## config.mk

```make
export PLATFORM = asap7
export DESIGN_NAME = rf_writeback_unit
export DESIGN_NICKNAME = d
export VERILOG_FILES = /design/src/rtl/rf_writeback_unit.sv
export SDC_FILE = /design/constraint.sdc
export NUM_CORES = 1
export LEC_CHECK = 0
export BUFFER_PORTS_ARGS = -buffer_cell BUFx2_ASAP7_75t_R
export CAP_MARGIN = 20
export CORE_ASPECT_RATIO = 1.75
export CORE_MARGIN = 1
export CORE_UTILIZATION = 63
export CORNER = BC
export CTS_CLUSTER_DIAMETER = 5
export CTS_CLUSTER_SIZE = 28
export DETAILED_ROUTE_END_ITERATION = 6
export PLACE_DENSITY_LB_ADDON = 0.12
export SYNTH_ARGS = -nofsm -noshare
export SYNTH_HDL_FRONTEND = slang
export SYNTH_SLANG_ARGS = --single-unit
export TNS_END_PERCENT = 30
```

## constraint.sdc

```tcl
# times in ps, capacitances in fF
create_clock -name clk -period 390 [get_ports clk]
set_input_delay 97.5 -clock clk [delete_from_list [all_inputs] [get_ports clk]]
set_output_delay 97.5 -clock clk [all_outputs]
set_load 5 [all_outputs]
```

## src/rtl/rf_writeback_unit.sv

```systemverilog
// Register-file write driver: forms final writeback data, queues it in a
// small FIFO and issues one register-file write per cycle.
module rf_writeback_unit #(
    parameter int DEPTH = 2
) (
    input  logic        clk,
    input  logic        rst,
    input  logic        wb_valid,
    output logic        wb_ready,
    input  logic [4:0]  wb_rd,
    input  logic [31:0] wb_data,
    input  logic [1:0]  wb_src,
    input  logic [2:0]  wb_funct3,
    input  logic [1:0]  wb_addr_lo,
    input  logic        rf_hold,
    output logic        rf_we,
    output logic [4:0]  rf_rd,
    output logic [31:0] rf_data,
    input  logic [4:0]  rs1,
    input  logic [4:0]  rs2,
    output logic        busy_rs1,
    output logic        busy_rs2,
    output logic        wb_err
);

    localparam int AW = (DEPTH > 1) ? $clog2(DEPTH) : 1;
    localparam logic [AW:0]   FULL = DEPTH[AW:0];
    localparam logic [AW-1:0] ONE  = 1;
    localparam logic [AW:0]   INC  = 1;

    logic [4:0]       rd_q  [DEPTH];
    logic [31:0]      dat_q [DEPTH];
    logic [DEPTH-1:0] vld_q;
    logic [AW-1:0]    wptr_q;
    logic [AW-1:0]    rptr_q;
    logic [AW:0]      cnt_q;
    logic [AW:0]      cnt_d;
    logic             we_q;
    logic [4:0]       rd_out_q;
    logic [31:0]      data_out_q;
    logic             err_q;

    logic        accept;
    logic        illegal;
    logic        push;
    logic        pop;
    logic [31:0] shifted;
    logic [7:0]  ld_byte;
    logic [15:0] ld_half;
    logic [31:0] wdata;

    assign wb_ready = !rst && (cnt_q < FULL);
    assign accept   = wb_valid && wb_ready;
    assign push     = accept && !illegal && (wb_rd != 5'd0);
    assign pop      = !rf_hold && (cnt_q != '0);

    assign shifted = wb_data >> {wb_addr_lo, 3'b000};
    assign ld_byte = shifted[7:0];
    assign ld_half = wb_addr_lo[1] ? wb_data[31:16] : wb_data[15:0];

    always_comb begin
        illegal = 1'b0;
        wdata   = wb_data;
        case (wb_src)
            2'b00: wdata = wb_data;
            2'b10: wdata = wb_data + 32'd4;
            2'b01: begin
                case (wb_funct3)
                    3'b000: wdata = {{24{ld_byte[7]}}, ld_byte};
                    3'b100: wdata = {24'd0, ld_byte};
                    3'b001: begin
                        wdata   = {{16{ld_half[15]}}, ld_half};
                        illegal = wb_addr_lo[0];
                    end
                    3'b101: begin
                        wdata   = {16'd0, ld_half};
                        illegal = wb_addr_lo[0];
                    end
                    3'b010: illegal = (wb_addr_lo != 2'b00);
                    default: illegal = 1'b1;
                endcase
            end
            default: illegal = 1'b1;
        endcase
    end

    always_comb begin
        cnt_d = cnt_q;
        case ({push, pop})
            2'b10:   cnt_d = cnt_q + INC;
            2'b01:   cnt_d = cnt_q - INC;
            default: cnt_d = cnt_q;
        endcase
    end

    // Payload storage needs no reset; validity is tracked by vld_q.
    always_ff @(posedge clk) begin
        if (push) begin
            rd_q[wptr_q]  <= wb_rd;
            dat_q[wptr_q] <= wdata;
        end
    end

    always_ff @(posedge clk) begin
        if (rst) begin
            vld_q      <= '0;
            wptr_q     <= '0;
            rptr_q     <= '0;
            cnt_q      <= '0;
            we_q       <= 1'b0;
            rd_out_q   <= 5'd0;
            data_out_q <= 32'd0;
            err_q      <= 1'b0;
        end else begin
            cnt_q <= cnt_d;
            err_q <= accept && illegal;
            we_q  <= pop;
            if (pop) begin
                vld_q[rptr_q] <= 1'b0;
                rptr_q        <= rptr_q + ONE;
                rd_out_q      <= rd_q[rptr_q];
                data_out_q    <= dat_q[rptr_q];
            end
            if (push) begin
                vld_q[wptr_q] <= 1'b1;
                wptr_q        <= wptr_q + ONE;
            end
        end
    end

    always_comb begin
        busy_rs1 = we_q && (rd_out_q == rs1);
        busy_rs2 = we_q && (rd_out_q == rs2);
        for (int i = 0; i < DEPTH; i++) begin
            if (vld_q[i] && rd_q[i] == rs1) busy_rs1 = 1'b1;
            if (vld_q[i] && rd_q[i] == rs2) busy_rs2 = 1'b1;
        end
        if (rs1 == 5'd0) busy_rs1 = 1'b0;
        if (rs2 == 5'd0) busy_rs2 = 1'b0;
    end

    assign rf_we   = we_q;
    assign rf_rd   = rd_out_q;
    assign rf_data = data_out_q;
    assign wb_err  = err_q;

endmodule

```

* After elaboration in Yosys (flattened, before gate mapping)
Memories as Yosys holds them, arrays and structs flattened. A register that Yosys moved wholly into a read port is not among the register bits.
Cells that the tools add are included.
** Storage, ports and cells
- Bits in registers :: 8
- RAM bits :: 74
- Bits of input ports :: 58
- Word-level logic and storage cells :: 85
- Memories :: 2
** Operators by class
- Add/sub/neg operators :: 5
- Order comparisons :: 5
- Equal/unequal tests :: 14
- Shift operators :: 1
- Multiplexer cells :: 21
- Bitwise gates (word level) :: 3
- Reductions and logical operators :: 28
** Memories
- dat_q :: depth 2, width 32, read ports 1, clocked after memory_dff 1, write ports 1, line 32 : logic [31:0] dat_q [DEPTH];
- rd_q :: depth 2, width 5, read ports 3, clocked after memory_dff 1, write ports 1, line 31 : logic [4:0] rd_q [DEPTH];
** Operators by type and width (count)
- $pmux 32 s4 :: 1
- $pmux 32 s2 :: 1
- $add 32x3->32 const B :: 1
- $shr 32x5->8 :: 1
- $eq 5x5->1 :: 6
- $mux 16 :: 1
- $logic_and 1x1->1 :: 14
- $logic_not 5->1 :: 2
- $mux 1 :: 10
- $eq 3x3->1 const B :: 2
- $mux 2 :: 3
- $reduce_bool 2->1 :: 3
- $reduce_or 2->1 :: 3
- $reduce_bool 5->1 :: 1
- $eq 2x1->1 const B :: 2
- $eq 2x2->1 const B :: 2
- $lt 1x2->1 const B :: 2
- $pmux 2 s2 :: 1
- $eq 3x1->1 const B :: 1
- $eq 3x2->1 const B :: 1
- $logic_not 1->1 :: 3
- $logic_not 3->1 :: 1
- $pmux 1 s3 :: 1
- $add 1x1->1 const B :: 2
- other kinds (10) :: 12

* Depth between registers and ports, before layout
Gate-level depths: netlist of run 1.
- Word-level depth :: 10
- Mapped depth :: 9
- Depth with buffers taken out :: 6

* Least setup slack after synthesis of run 1
OpenSTA, ideal clock, no wires.
- Path type :: input port to output port
- From :: in rs1[2]
- To :: out busy_rs1
- Arrival :: 198.2 ps
- Required time :: 292.5 ps
- Setup slack :: 94.3 ps
- Stages on the path :: 5
- Path buffers :: 0
- Cell sequence :: XNOR2x2 -> OR4x1 -> OR3x1 -> NAND2x1 -> OA21x2
** Between the ends
- Word-level cells in the longest chain between the ends :: 5
** RTL lines
- start, declared :: line 19 : input logic [4:0] rs1,
- $eq 5x5->1, on equally long branches :: line 132, 135
- $logic_and 1x1->1, on equally long branches :: line 132, 135
- $mux 1 (2 in series) :: line 135 : if (vld_q[i] && rd_q[i] == rs1) busy_rs1 = 1'b1;
- $mux 1 * :: line 138 : if (rs1 == 5'd0) busy_rs1 = 1'b0;
- end, declared :: line 21 : output logic busy_rs1,
Mark *: on every way between the ends. The rest lies on a longest branch, timed or not.

==> qor.log, run 1 <==
INFO  logic_synthesis post_synth_inst_count=768
INFO  setup_path     crit_path_start_kind=flop
INFO  hold_path      min_path_cells=1
INFO  timing         grt_setup_unrepaired=no
INFO  logic_synthesis yosys_warning_total=1
INFO  global_routing grt_pass1_wl=3550um
INFO  setup_path     crit_type=flop to output pin
INFO  floorplanning  dieWidth=11.6um
INFO  logic_synthesis post_synth_instance_area=101um2
INFO  layout         nFillCells=841
INFO  cts            htree_num_levels=4
INFO  placed_design  finalWeightedCongestion=0.633
INFO  timing         timing.final.setup_violations=0
INFO  setup_path     worst_r2r_path_depth=4
INFO  logic_synthesis postSynthAreaPerCell=0.132um2
INFO  layout         multi_input_comb_area=58.5um2
INFO  cts            post-cts-setup-buffer-count=0
INFO  timing         slew_headroom=37.3%
INFO  timing         fin_hold_ws=34.8ps
INFO  hold_path      holdCritPathClass=flop to flop
INFO  setup_path     cp_max_fo=4
INFO  global_routing globalRoute.totalOverflow=0
INFO  timing         max_slew_violation_count=0
INFO  cts            cts_tree=done
INFO  routing        first_pass_iters=4
INFO  job            max_capacitance_violation_total=0
INFO  logic_synthesis number_of_nets_produced_by_synthesis=826
INFO  floorplanning  io_pins=100
INFO  routing        initialDrtViolationCount=200
INFO  routing        drt-wirelength-per-cell=2.32um
INFO  routing        vias_per_cell=7.58
INFO  timing         tightest_slew=201ps
INFO  timing         post-route-min-period=333ps
INFO  layout         final_cell_mix=DFFHQNx1, BUFx2, INVx1
INFO  logic_synthesis synthDistinctLibCells=43
INFO  cts            clock-sinks=119
INFO  pwr            vdd_drop_max=6750uV
INFO  logic_synthesis synth-seq-cells=119
INFO  cts            post_cts_resize_count=0
INFO  floorplanning  fp.coreArea=157um2
INFO  routing        routed-via-count=7435
INFO  outcome        run_status=finished clean
INFO  layout         diodes=0
INFO  pwr            cellLeakagePower=72.8nW
INFO  routing        final_antenna_violating_net_count=0
INFO  global_routing global_route.usage.total=12.8%
INFO  setup_path     timing.critical_path.arrival=236ps
INFO  logic_synthesis asyncSetResetFlopFracSynth=0%
INFO  routing        drt-total-wl=2270um
INFO  logic_synthesis yosys_most_used_dff=DFFHQNx1
INFO  layout         layout.cells.most_common=DFFHQNx1
INFO  timing         maximum_clock_rate=3000MHz
INFO  timing         setup_tns_final=0ps
INFO  placed_design  numPortBuffers=99
INFO  global_routing largest_net_degree_at_the_start_of_global_routing=42
INFO  floorplanning  initial_utilization=64.5%
INFO  cts            clock_tree.root_cell=BUFx4
INFO  setup_path     worst_ep_required_time=293ps
INFO  timing         skew=3.33ps
INFO  floorplanning  dieArea=217um2
INFO  routing        drcViolationCount=0
INFO  cts            maximum_clock_path_buffer_count=2
INFO  cts            insertion_delay_to_the_later_sink_of_the_worst_skew_pair=61ps
INFO  pwr            p_per_area=14900mW/mm2
INFO  layout         final-seq-area=34.7um2
INFO  layout         area_growth_from_synthesis_to_layout=12.9%
INFO  logic_synthesis register_area_share_after_synthesis=34.4%
INFO  layout         drive_above_1_share=42.4%
INFO  cts            post_cts_hold_buffer_count=0
INFO  floorplanning  fp.dieH=18.7um
INFO  cts            cts_inserted_buffers=17
INFO  setup_path     worst_setup_path_end_kind=output pin
INFO  placed_design  hpwl=1730um
INFO  layout         final_nets=904
INFO  timing         timing_hold_violations_final=0
INFO  cts            clkSlewWorstSetupHoldPaths=11ps
INFO  global_routing vias_in_the_first_global_route=7089
INFO  timing         min_period_over_period=85.5%
INFO  floorplanning  fp-row-count=61
==> synth_stat cells, types with 21 or more instances <==
| cell | count | area share (%) |
|---|---|---|
| AND4x1 | 21 | 2.1 |
| AOI21x1 | 22 | 2.5 |
| BUFx2 | 28 | 2.0 |
| NAND2x1 | 59 | 5.1 |
| AND2x2 | 41 | 3.6 |
| AO21x1 | 38 | 3.3 |
| OR2x2 | 38 | 3.3 |
| OA211x2 | 47 | 5.4 |
| INVx1 | 74 | 3.2 |
| AND3x1 | 26 | 2.3 |
| AOI211x1 | 39 | 6.8 |
| OA21x2 | 52 | 5.3 |
| DFFHQNx1 | 119 | 34 |
==> sequential cells by signal, summed over array words and instances (netlist names) <==
name     flops
cnt_q        2
dat_q       64
rd_q        10
rf_data     32
rf_rd        5
rf_we        1
rptr_q       1
vld_q        2
wb_err       1
wptr_q       1
==> power breakdown <==
group	switching [mW]	internal, mW	total (mW)
Sequential	0.0806	0.625	0.706
Combinational	0.181	0.221	0.402
Clock	0.205	0.384	0.589
==> layout make-up <==
type,count,area share [%]
multi-input cells,526,51.2
repair buffers,107,7.25
clock inverters,7,0.524
flip-flops and latches,119,30.4
clock buffers,25,4.56
well taps,122,3.12
inverters,75,2.89
==> per-stage QoR <==
step	setup slack [ps]	cells	cell area [um2]	power (mW)	util, %
after floorplan	94.3	768	101	1.05	-
after global placement	40.7	948	108	1.11	69.0
after detailed placement	37.7	949	108	1.12	69.2
after CTS	54.5	981	114	1.70	72.9
after global routing	49.2	981	114	1.73	72.9
final	56.7	981	114	1.70	72.9
==> logic make-up after synthesis <==
kind of cell,Yosys count,share of synthesized area (%)
compound gates,246,29.9
xor+xnor,33,5.27
buf+inv,123,7.77
flops,119,34.4
simple gates,247,22.7
==> path summary, 6_finish.rpt <==
check                                  start      endpoint  slack, ps
worst max-delay path              rd_q[0][2]      busy_rs1         57
worst min-delay path            dat_q[1][23]  dat_q[1][23]         35
worst max register to register        rptr_q   rf_data[10]        138
worst min register to register  dat_q[1][23]  dat_q[1][23]         35
==> critical path: stages, from the launching register on <==
cell,delay (ps)
DFFHQNx1,50
XNOR2x2,31
OR4x1,26
OR3x1,22
NAND2x1,10
OA21x2,16
BUFx2,19
==> metal layers <==
layer	global-route usage [%]	wire, um	share of wire [%]	vias up
M7	0	0	0	-
M6	0	0	0	0
M5	5.58	128	5.6	0
M4	3.04	152	6.7	95
M3	30.4	1280	56	427
M2	22.6	711	31	4036
M1	-	-	-	2877
(Power assumes the default switching activity.)
==> inputs of run 2 (changes only) <==
--- a/config.mk
+++ b/config.mk
@@ -5,11 +5,12 @@
 export SDC_FILE = /design/constraint.sdc
 export NUM_CORES = 1
 export LEC_CHECK = 0
+export ABC_AREA = 1
 export BUFFER_PORTS_ARGS = -buffer_cell BUFx2_ASAP7_75t_R
 export CAP_MARGIN = 20
 export CORE_ASPECT_RATIO = 1.75
 export CORE_MARGIN = 1
-export CORE_UTILIZATION = 63
+export CORE_UTILIZATION = 64
 export CORNER = BC
 export CTS_CLUSTER_DIAMETER = 5
 export CTS_CLUSTER_SIZE = 28
==> qor.log, run 2 <==
INFO  outcome        run_status=finished clean [unchanged]
INFO  logic_synthesis synth_fa_ha_area_share=0% [unchanged]
INFO  routing        vias_per_cell=6.64 [was 7.58]
INFO  timing         setup_tns_final=0ps [unchanged]
INFO  timing         maximum_clock_rate=3150MHz [was 3000 MHz]
INFO  routing        m3_wirelength=1360um [was 1280 um]
INFO  placed_design  hpwl=1900um [was 1730 um]
INFO  timing         timing_hold_violations_final=0 [unchanged]
INFO  pwr            power.share.switching=30.1% [was 27.5%]
INFO  cts            post_cts_hold_buffer_count=0 [unchanged]
INFO  setup_path     critical-path-top-delay-family=flip-flops [was simple AND/OR/NAND/NOR gates]
INFO  setup_path     worst_ep_required_time=293ps [about the same]
INFO  global_routing globalRoute.totalOverflow=0 [unchanged]
INFO  timing         grt_setup_unrepaired=no [unchanged]
INFO  setup_path     crit_type=flop to output pin [unchanged]
INFO  timing         skew=3.50ps [was 3.33 ps]
INFO  floorplanning  initial_utilization=64.5% [about the same]
INFO  timing         max_slew_violation_count=0 [unchanged]
INFO  layout         postLayoutCellArea=129um2 [was 114 um2]
INFO  global_routing vias_in_the_first_global_route=7807 [was 7089]
INFO  layout         layout.cells.most_common=NAND2x1 [was DFFHQNx1]
INFO  cts            cts_tree=done [unchanged]
INFO  cts            cts_inserted_buffers=17 [unchanged]
INFO  logic_synthesis synth_area_leaders=DFFHQNx1, NAND2x1, AOI21x1 [was DFFHQNx1, AOI211x1, OA211x2]
INFO  placed_design  place_worst_setup_slack=68.4ps [was 37.7 ps]
INFO  layout         final_nets=1118 [was 904]
INFO  pwr            p_sw=0.629mW [was 0.467 mW]
INFO  placed_design  finalWeightedCongestion=0.568 [was 0.633]
INFO  routing        detailroute.wirelength.m4=189um [was 152 um]
INFO  routing        drt-total-wl=2400um [was 2270 um]
INFO  cts            htree_num_levels=4 [unchanged]
INFO  logic_synthesis asyncSetResetFlopFracSynth=0% [unchanged]
INFO  job            max_capacitance_violation_total=0 [unchanged]
INFO  setup_path     worst_setup_path_end_kind=output pin [unchanged]
INFO  pwr            vdd_drop_max=6770uV [was 6750 uV]
INFO  logic_synthesis share_of_the_synthesized_area_in_compound_gates_ao_oa_aoi_oai=24.4% [was 29.9%]
INFO  routing        drt-wirelength-per-cell=1.99um [was 2.32 um]
INFO  placed_design  placement.cell_area=122um2 [was 108 um2]
INFO  logic_synthesis yosys_most_used_dff=DFFHQNx1 [unchanged]
INFO  cts            post-cts-setup-buffer-count=0 [unchanged]
INFO  logic_synthesis synth.top_cells.by_count=NAND2x1, INVx1, DFFHQNx1 [was DFFHQNx1, INVx1, NAND2x1]
INFO  logic_synthesis number_of_nets_produced_by_synthesis=1031 [was 826]
INFO  logic_synthesis synth_comb_area_leader=simple AND/OR/NAND/NOR gates [was compound AO/OA/AOI/OAI gates]
INFO  floorplanning  dieArea=237um2 [was 217 um2]
INFO  placed_design  numPortBuffers=99 [unchanged]
INFO  global_routing grt_pass1_wl=3790um [was 3550 um]
INFO  pwr            power.combinational.fraction=31.1% [was 23.7%]
INFO  pwr            internal-power=1.46mW [was 1.23 mW]
INFO  cts            post_cts_resize_count=0 [unchanged]
INFO  setup_path     crit_path_frequent_cell=AOI21x1
INFO  layout         area_growth_from_synthesis_to_layout=13.1% [was 12.9%]
INFO  logic_synthesis yosys_warning_total=1 [unchanged]
INFO  logic_synthesis post_synth_and_or_nand_nor_area_fraction=31.2% [was 22.7%]
INFO  setup_path     timing.critical_path.buf_inv=1 [unchanged]
INFO  floorplanning  fp-row-count=65 [was 61]
INFO  pwr            p_per_area=16300mW/mm2 [was 14900 mW/mm2]
INFO  global_routing largest_net_degree_at_the_start_of_global_routing=40 [was 42]
INFO  timing         slew_headroom=59.1% [was 37.3%]
INFO  cts            clock-sinks=119 [unchanged]
INFO  cts            clock_tree.root_cell=BUFx4 [unchanged]
INFO  setup_path     crit_path_start_kind=flop [unchanged]
INFO  layout         drive_above_1_share=30.7% [was 42.4%]
INFO  layout         diodes=0 [unchanged]
INFO  routing        routed-via-count=7989 [was 7435]
INFO  timing         min_period_over_period=81.4% [was 85.5%]
INFO  timing         fin_ws=72.6ps [was 56.7 ps]
INFO  routing        final_antenna_violating_net_count=0 [unchanged]
INFO  routing        m2Wirelength=738um [was 711 um]
INFO  layout         final_cell_mix=NAND2x1, INVx1, DFFHQNx1 [was DFFHQNx1, BUFx2, INVx1]
INFO  logic_synthesis synthDistinctLibCells=35 [was 43]
INFO  hold_path      holdCritPathClass=flop to flop [unchanged]
INFO  global_routing global_route.usage.total=12.6% [was 12.8%]
INFO  timing         fin_hold_ws=35.4ps [was 34.8 ps]
INFO  logic_synthesis xor_xnor_portion_of_the_synthesized_cell_area=5.22% [was 5.27%]
INFO  cts            clkSlewWorstSetupHoldPaths=11ps [about the same]
INFO  timing         tightest_slew=131ps [was 201 ps]
INFO  timing         post-route-min-period=317ps [was 333 ps]
INFO  logic_synthesis register_area_share_after_synthesis=30.5% [was 34.4%]
INFO  cts            insertion_delay_to_the_later_sink_of_the_worst_skew_pair=62ps [was 61 ps]
INFO  routing        drcViolationCount=0 [unchanged]
INFO  pwr            clock_power_share=30.8% [was 34.7%]
INFO  floorplanning  dieWidth=12.1um [was 11.6 um]
INFO  pwr            sequentialPowerShare=38.1% [was 41.6%]
INFO  layout         number_of_flip_flops_in_the_largest_register=64 [unchanged]
INFO  setup_path     critical_path.cell_chain=XOR2x2, AND3x1, AND4x1, AOI21x1, AOI21x1, BUFx2 [was XNOR2x2, OR4x1, OR3x1, NAND2x1, OA21x2, BUFx2]
INFO  logic_synthesis post_synth_inst_count=973 [was 768]
INFO  logic_synthesis synth-seq-cells=119 [unchanged]
INFO  routing        initialDrtViolationCount=166 [was 200]
INFO  setup_path     master_of_the_slowest_instance_on_the_critical_path=DFFHQNx1 [unchanged]
INFO  routing        top_layer_used=M7 [was M5]
INFO  logic_synthesis yosysTopAreaCell=DFFHQNx1 [unchanged]
INFO  floorplanning  fp.dieH=19.6um [was 18.7 um]
INFO  logic_synthesis postSynthAreaPerCell=0.117um2 [was 0.132 um2]
INFO  pwr            cellLeakagePower=81.6nW [was 72.8 nW]
INFO  cts            maximum_clock_path_buffer_count=2 [unchanged]
INFO  logic_synthesis synth_largest_type_area_fraction=30.5% [was 34.4%]
INFO  setup_path     max_stage_delay=50ps [about the same]
INFO  routing        first_pass_iters=4 [unchanged]
INFO  floorplanning  fp.coreArea=176um2 [was 157 um2]
INFO  floorplanning  io_pins=100 [unchanged]
INFO  setup_path     cp_max_fo=4 [unchanged]
INFO  timing         timing.final.setup_violations=0 [unchanged]
INFO  layout         top_register=dat_q [unchanged]
INFO  setup_path     timing.critical_path.arrival=220ps [was 236 ps]
INFO  logic_synthesis post_synth_instance_area=114um2 [was 101 um2]
INFO  logic_synthesis post-synth-top-count-cell=NAND2x1 [was DFFHQNx1]
run 2: changes by cell type after synthesis, sizes merged, moves of 41 or more:
cell   previous run  this run
INV              75       141
OAI21             4        45
NOR2             19       105
OA211            47         2
AOI21            22        83
NAND2            61       158
AND2             45        96
run 2: power by group through the flow:
stage | logic, mW | registers (mW) | clock network, mW
2_1_floorplan | 0.562 | 0.798 | 0
3_3_place_gp | 0.645 | 0.811 | 0
3_5_place_dp | 0.649 | 0.811 | 0
4_1_cts | 0.653 | 0.798 | 0.646
5_1_grt | 0.679 | 0.805 | 0.660
6_report | 0.652 | 0.797 | 0.644
run 2: cell type report:
cell class | instances | area [um2]
multi-input combinational | 671 | 69.3
tap | 130 | 3.79
inverter | 141 | 6.25
clock buffer | 26 | 5.92
clock inverter | 6 | 0.467
timing repair buffer | 110 | 8.30
sequential | 119 | 34.7
fill | 994 | 47.6
run 2: per-stage QoR:
step	std cells	total power, mW	util, %
2_1_floorplan	973	1.36	-
3_3_place_gp	1171	1.46	69.4
3_5_place_dp	1171	1.46	69.4
4_1_cts	1203	2.10	73.0
5_1_grt	1203	2.14	73.0
6_report	1203	2.09	73.0
run 2: worst paths after layout:
check	startpoint	to	slack (ps)	cells after the start
setup reg to reg	cnt_q[1]	rf_data[1]	133	7
hold reg to reg	dat_q[0][19]	dat_q[0][19]	35	1
hold / removal	dat_q[0][19]	dat_q[0][19]	35	1
setup / recovery	rf_rd[4]	busy_rs2	73	6
run 2: routing by layer:
metal  up-vias  GRT usage (%)
M1        3269              -
M2        4248           23.2
M3         387           29.9
M4          76           2.82
M5           5           3.99
M6           4         0.0270
M7           -          0.568
run 2: cell families (layout without fill, tap and decap cells):
family,Yosys count,count (layout)
compound gates,242,242
simple gates,392,392
buf+inv,183,283
flops,119,119
xor+xnor,37,37
==> inputs of run 3 (changes only) <==
--- a/config.mk
+++ b/config.mk
@@ -5,12 +5,12 @@
 export SDC_FILE = /design/constraint.sdc
 export NUM_CORES = 1
 export LEC_CHECK = 0
-export ABC_AREA = 1
+export ABC_AREA = 0
 export BUFFER_PORTS_ARGS = -buffer_cell BUFx2_ASAP7_75t_R
 export CAP_MARGIN = 20
 export CORE_ASPECT_RATIO = 1.75
 export CORE_MARGIN = 1
-export CORE_UTILIZATION = 64
+export CORE_UTILIZATION = 53
 export CORNER = BC
 export CTS_CLUSTER_DIAMETER = 5
 export CTS_CLUSTER_SIZE = 28
==> constraint.sdc (replaced) <==
# times in ps, capacitances in fF
create_clock -name clk -period 290 [get_ports clk]
set_input_delay 72.5 -clock clk [delete_from_list [all_inputs] [get_ports clk]]
set_output_delay 72.5 -clock clk [all_outputs]
set_load 5 [all_outputs]
==> qor.log, run 3 (synthesis results as in run 1) <==
INFO  setup_path     cp_max_fo=2 [was 4]
INFO  floorplanning  io_pins=100 [unchanged]
INFO  timing         maximum_clock_rate=3390MHz
INFO  layout         number_of_flip_flops_in_the_largest_register=64 [unchanged]
INFO  floorplanning  initial_utilization=53.8% [was 64.5%]
INFO  setup_path     timing.critical_path.arrival=222ps [was 220 ps]
INFO  timing         timing_hold_violations_final=0 [unchanged]
INFO  floorplanning  fp-row-count=67 [was 65]
INFO  cts            cts_tree=done [unchanged]
INFO  setup_path     crit_path_start_kind=flop [unchanged]
INFO  global_routing globalRoute.totalOverflow=0 [unchanged]
INFO  layout         drive_above_1_share=45.3% [was 30.7%]
INFO  routing        drt-wirelength-per-cell=2.20um [was 1.99 um]
INFO  cts            clkSlewWorstSetupHoldPaths=10ps [was 11 ps]
INFO  outcome        violated_checks=negative setup slack
INFO  cts            insertion_delay_to_the_later_sink_of_the_worst_skew_pair=62ps [about the same]
INFO  timing         skew=4.98ps [was 3.50 ps]
INFO  timing         fin_hold_ws=22.6ps [was 35.4 ps]
INFO  layout         final_cell_mix=DFFHQNx1, BUFx2, INVx1 [was NAND2x1, INVx1, DFFHQNx1]
INFO  global_routing vias_in_the_first_global_route=7082 [was 7807]
INFO  layout         top_register=dat_q [unchanged]
INFO  pwr            vdd_drop_max=10600uV [was 6770 uV]
INFO  timing         grt_setup_unrepaired=yes [was no]
INFO  timing         post-route-min-period=295ps
INFO  timing         max_slew_violation_count=0 [unchanged]
INFO  cts            post_cts_hold_buffer_count=0 [unchanged]
INFO  setup_path     worst_setup_path_end_kind=output pin [unchanged]
INFO  setup_path     worst_ep_required_time=218ps [was 293 ps]
INFO  placed_design  hpwl=1700um [was 1900 um]
INFO  pwr            p_per_area=19800mW/mm2 [was 16300 mW/mm2]
INFO  timing         slew_headroom=63.0% [was 59.1%]
INFO  cts            cts_inserted_buffers=17 [unchanged]
INFO  cts            htree_num_levels=4 [unchanged]
INFO  setup_path     worst_r2r_path_depth=6 [was 7]
INFO  floorplanning  dieWidth=12.4um [was 12.1 um]
INFO  job            max_capacitance_violation_total=0 [unchanged]
INFO  routing        drt-total-wl=2250um [was 2400 um]
INFO  placed_design  numPortBuffers=99 [unchanged]
INFO  hold_path      holdCritPathClass=input pin to flop [was flop to flop]
INFO  layout         final_core_utilization=62.5% [was 73.0%]
INFO  timing         fin_ws=-4.73ps [was 72.6 ps]
INFO  cts            maximum_clock_path_buffer_count=2 [unchanged]
INFO  global_routing grt_pass1_wl=3520um [was 3790 um]
INFO  routing        final_antenna_violating_net_count=0 [unchanged]
INFO  routing        routed-via-count=7462 [was 7989]
INFO  layout         layout.cells.most_common=DFFHQNx1 [was NAND2x1]
INFO  global_routing largest_net_degree_at_the_start_of_global_routing=41 [was 40]
INFO  cts            clock_tree.root_cell=BUFx4 [unchanged]
INFO  timing         timing.final.setup_violations=2 [was 0]
INFO  routing        vias_per_cell=7.32 [was 6.64]
INFO  floorplanning  dieArea=252um2 [was 237 um2]
INFO  pwr            cellLeakagePower=76.1nW [was 81.6 nW]
INFO  hold_path      min_path_cells=2 [was 1]
INFO  routing        first_pass_iters=4 [unchanged]
INFO  timing         min_period_over_period=102%
INFO  layout         diodes=0 [unchanged]
INFO  setup_path     crit_type=flop to output pin [unchanged]
INFO  layout         area_growth_from_synthesis_to_layout=16.0% [was 13.1%]
INFO  routing        drcViolationCount=0 [unchanged]
INFO  floorplanning  fp.coreArea=188um2 [was 176 um2]
INFO  outcome        run_status=finished with violations [was finished clean]
INFO  floorplanning  fp.dieH=20.3um [was 19.6 um]
INFO  routing        initialDrtViolationCount=153 [was 166]
INFO  timing         tightest_slew=118ps [was 131 ps]
INFO  placed_design  finalWeightedCongestion=0.586 [was 0.568]
INFO  cts            clock-sinks=119 [unchanged]
INFO  layout         final_nets=931 [was 1118]
INFO  global_routing global_route.usage.total=11.0% [was 12.6%]
==> run 3: changes by cell type in the layout (fill, tap and decap cells not counted), moves of 14 or more <==
| cell | previous run | this run |
|---|---|---|
| NAND2x1 | 154 | 59 |
| NOR2x1 | 100 | 19 |
| INVx1 | 136 | 74 |
| AOI21x1 | 83 | 22 |
| AND2x2 | 95 | 41 |
| OA211x2 | 2 | 47 |
| OAI21x1 | 45 | 4 |
| AOI211x1 | 1 | 39 |
| OR2x2 | 4 | 38 |
| OA21x2 | 24 | 52 |
| BUFx3 | 9 | 29 |
| AND4x1 | 2 | 21 |
| OR3x1 | 1 | 17 |
| AND3x1 | 12 | 26 |
==> run 3: power breakdown <==
part	internal, mW	switching, mW	leakage (nW)
combinational	0.322	0.260	52.3
sequential	0.845	0.0943	18.3
clock	0.543	0.256	5.47
total	1.71	0.610	76.1
==> run 3: per-layer routing <==
| layer | global-route usage [%] | vias up | routed length, um |
|---|---|---|---|
| M1 | - | 2931 | - |
| M2 | 21.3 | 4056 | 754 |
| M3 | 24.6 | 384 | 1220 |
| M4 | 2.49 | 91 | 158 |
| M5 | 4.91 | 0 | 117 |
| M6 | 0 | 0 | 0 |
| M7 | 0 | - | 0 |
==> run 3: final timing paths <==
kind,startpoint,end,slack (ps)
worst min register to register,dat_q[1][22],dat_q[1][22],35
worst min-delay path,wb_valid,wb_err,23
worst max-delay path,rd_q[0][1],busy_rs1,-5
worst max register to register,cnt_q[1],dat_q[0][24],80
==> run 3: what timing repair did <==
item	CTS	global route
resized for setup	16	0
setup buffers	16	1
endpoints found under the setup margin	2	2
pin swaps	8	10
==> run 3: final cells by class <==
| cell class | instances | area (um2) |
|---|---|---|
| fill | 1045 | 70.4 |
| timing repair buffer | 134 | 10.8 |
| multi-input combinational | 526 | 58.5 |
| clock buffer | 30 | 5.74 |
| clock inverter | 2 | 0.146 |
| inverter | 75 | 3.30 |
| sequential | 119 | 34.8 |
| tap | 134 | 3.91 |
==> run 3: stage by stage <==
step | setup TNS (ps) | worst slack, ps | instances | area, um2 | total power [mW]
finish | -6.27 | -4.73 | 1020 | 117 | 2.32
global route | -17.2 | -9.64 | 1020 | 117 | 2.38
CTS | -6.84 | -4.79 | 1019 | 117 | 2.32
detailed placement | 0 | 7.51 | 971 | 109 | 1.50
global placement | 0 | 11.0 | 971 | 109 | 1.50
floorplan | 0 | 44.3 | 768 | 101 | 1.41
==> run 3: worst max-delay path: stages, from the launching register on <==
cell and delay, ps:
DFFHQNx2 43, XNOR2x2 26, OR4x1 27, OR3x1 23
NAND2x1 10, OA21x2 18, BUFx6f 14
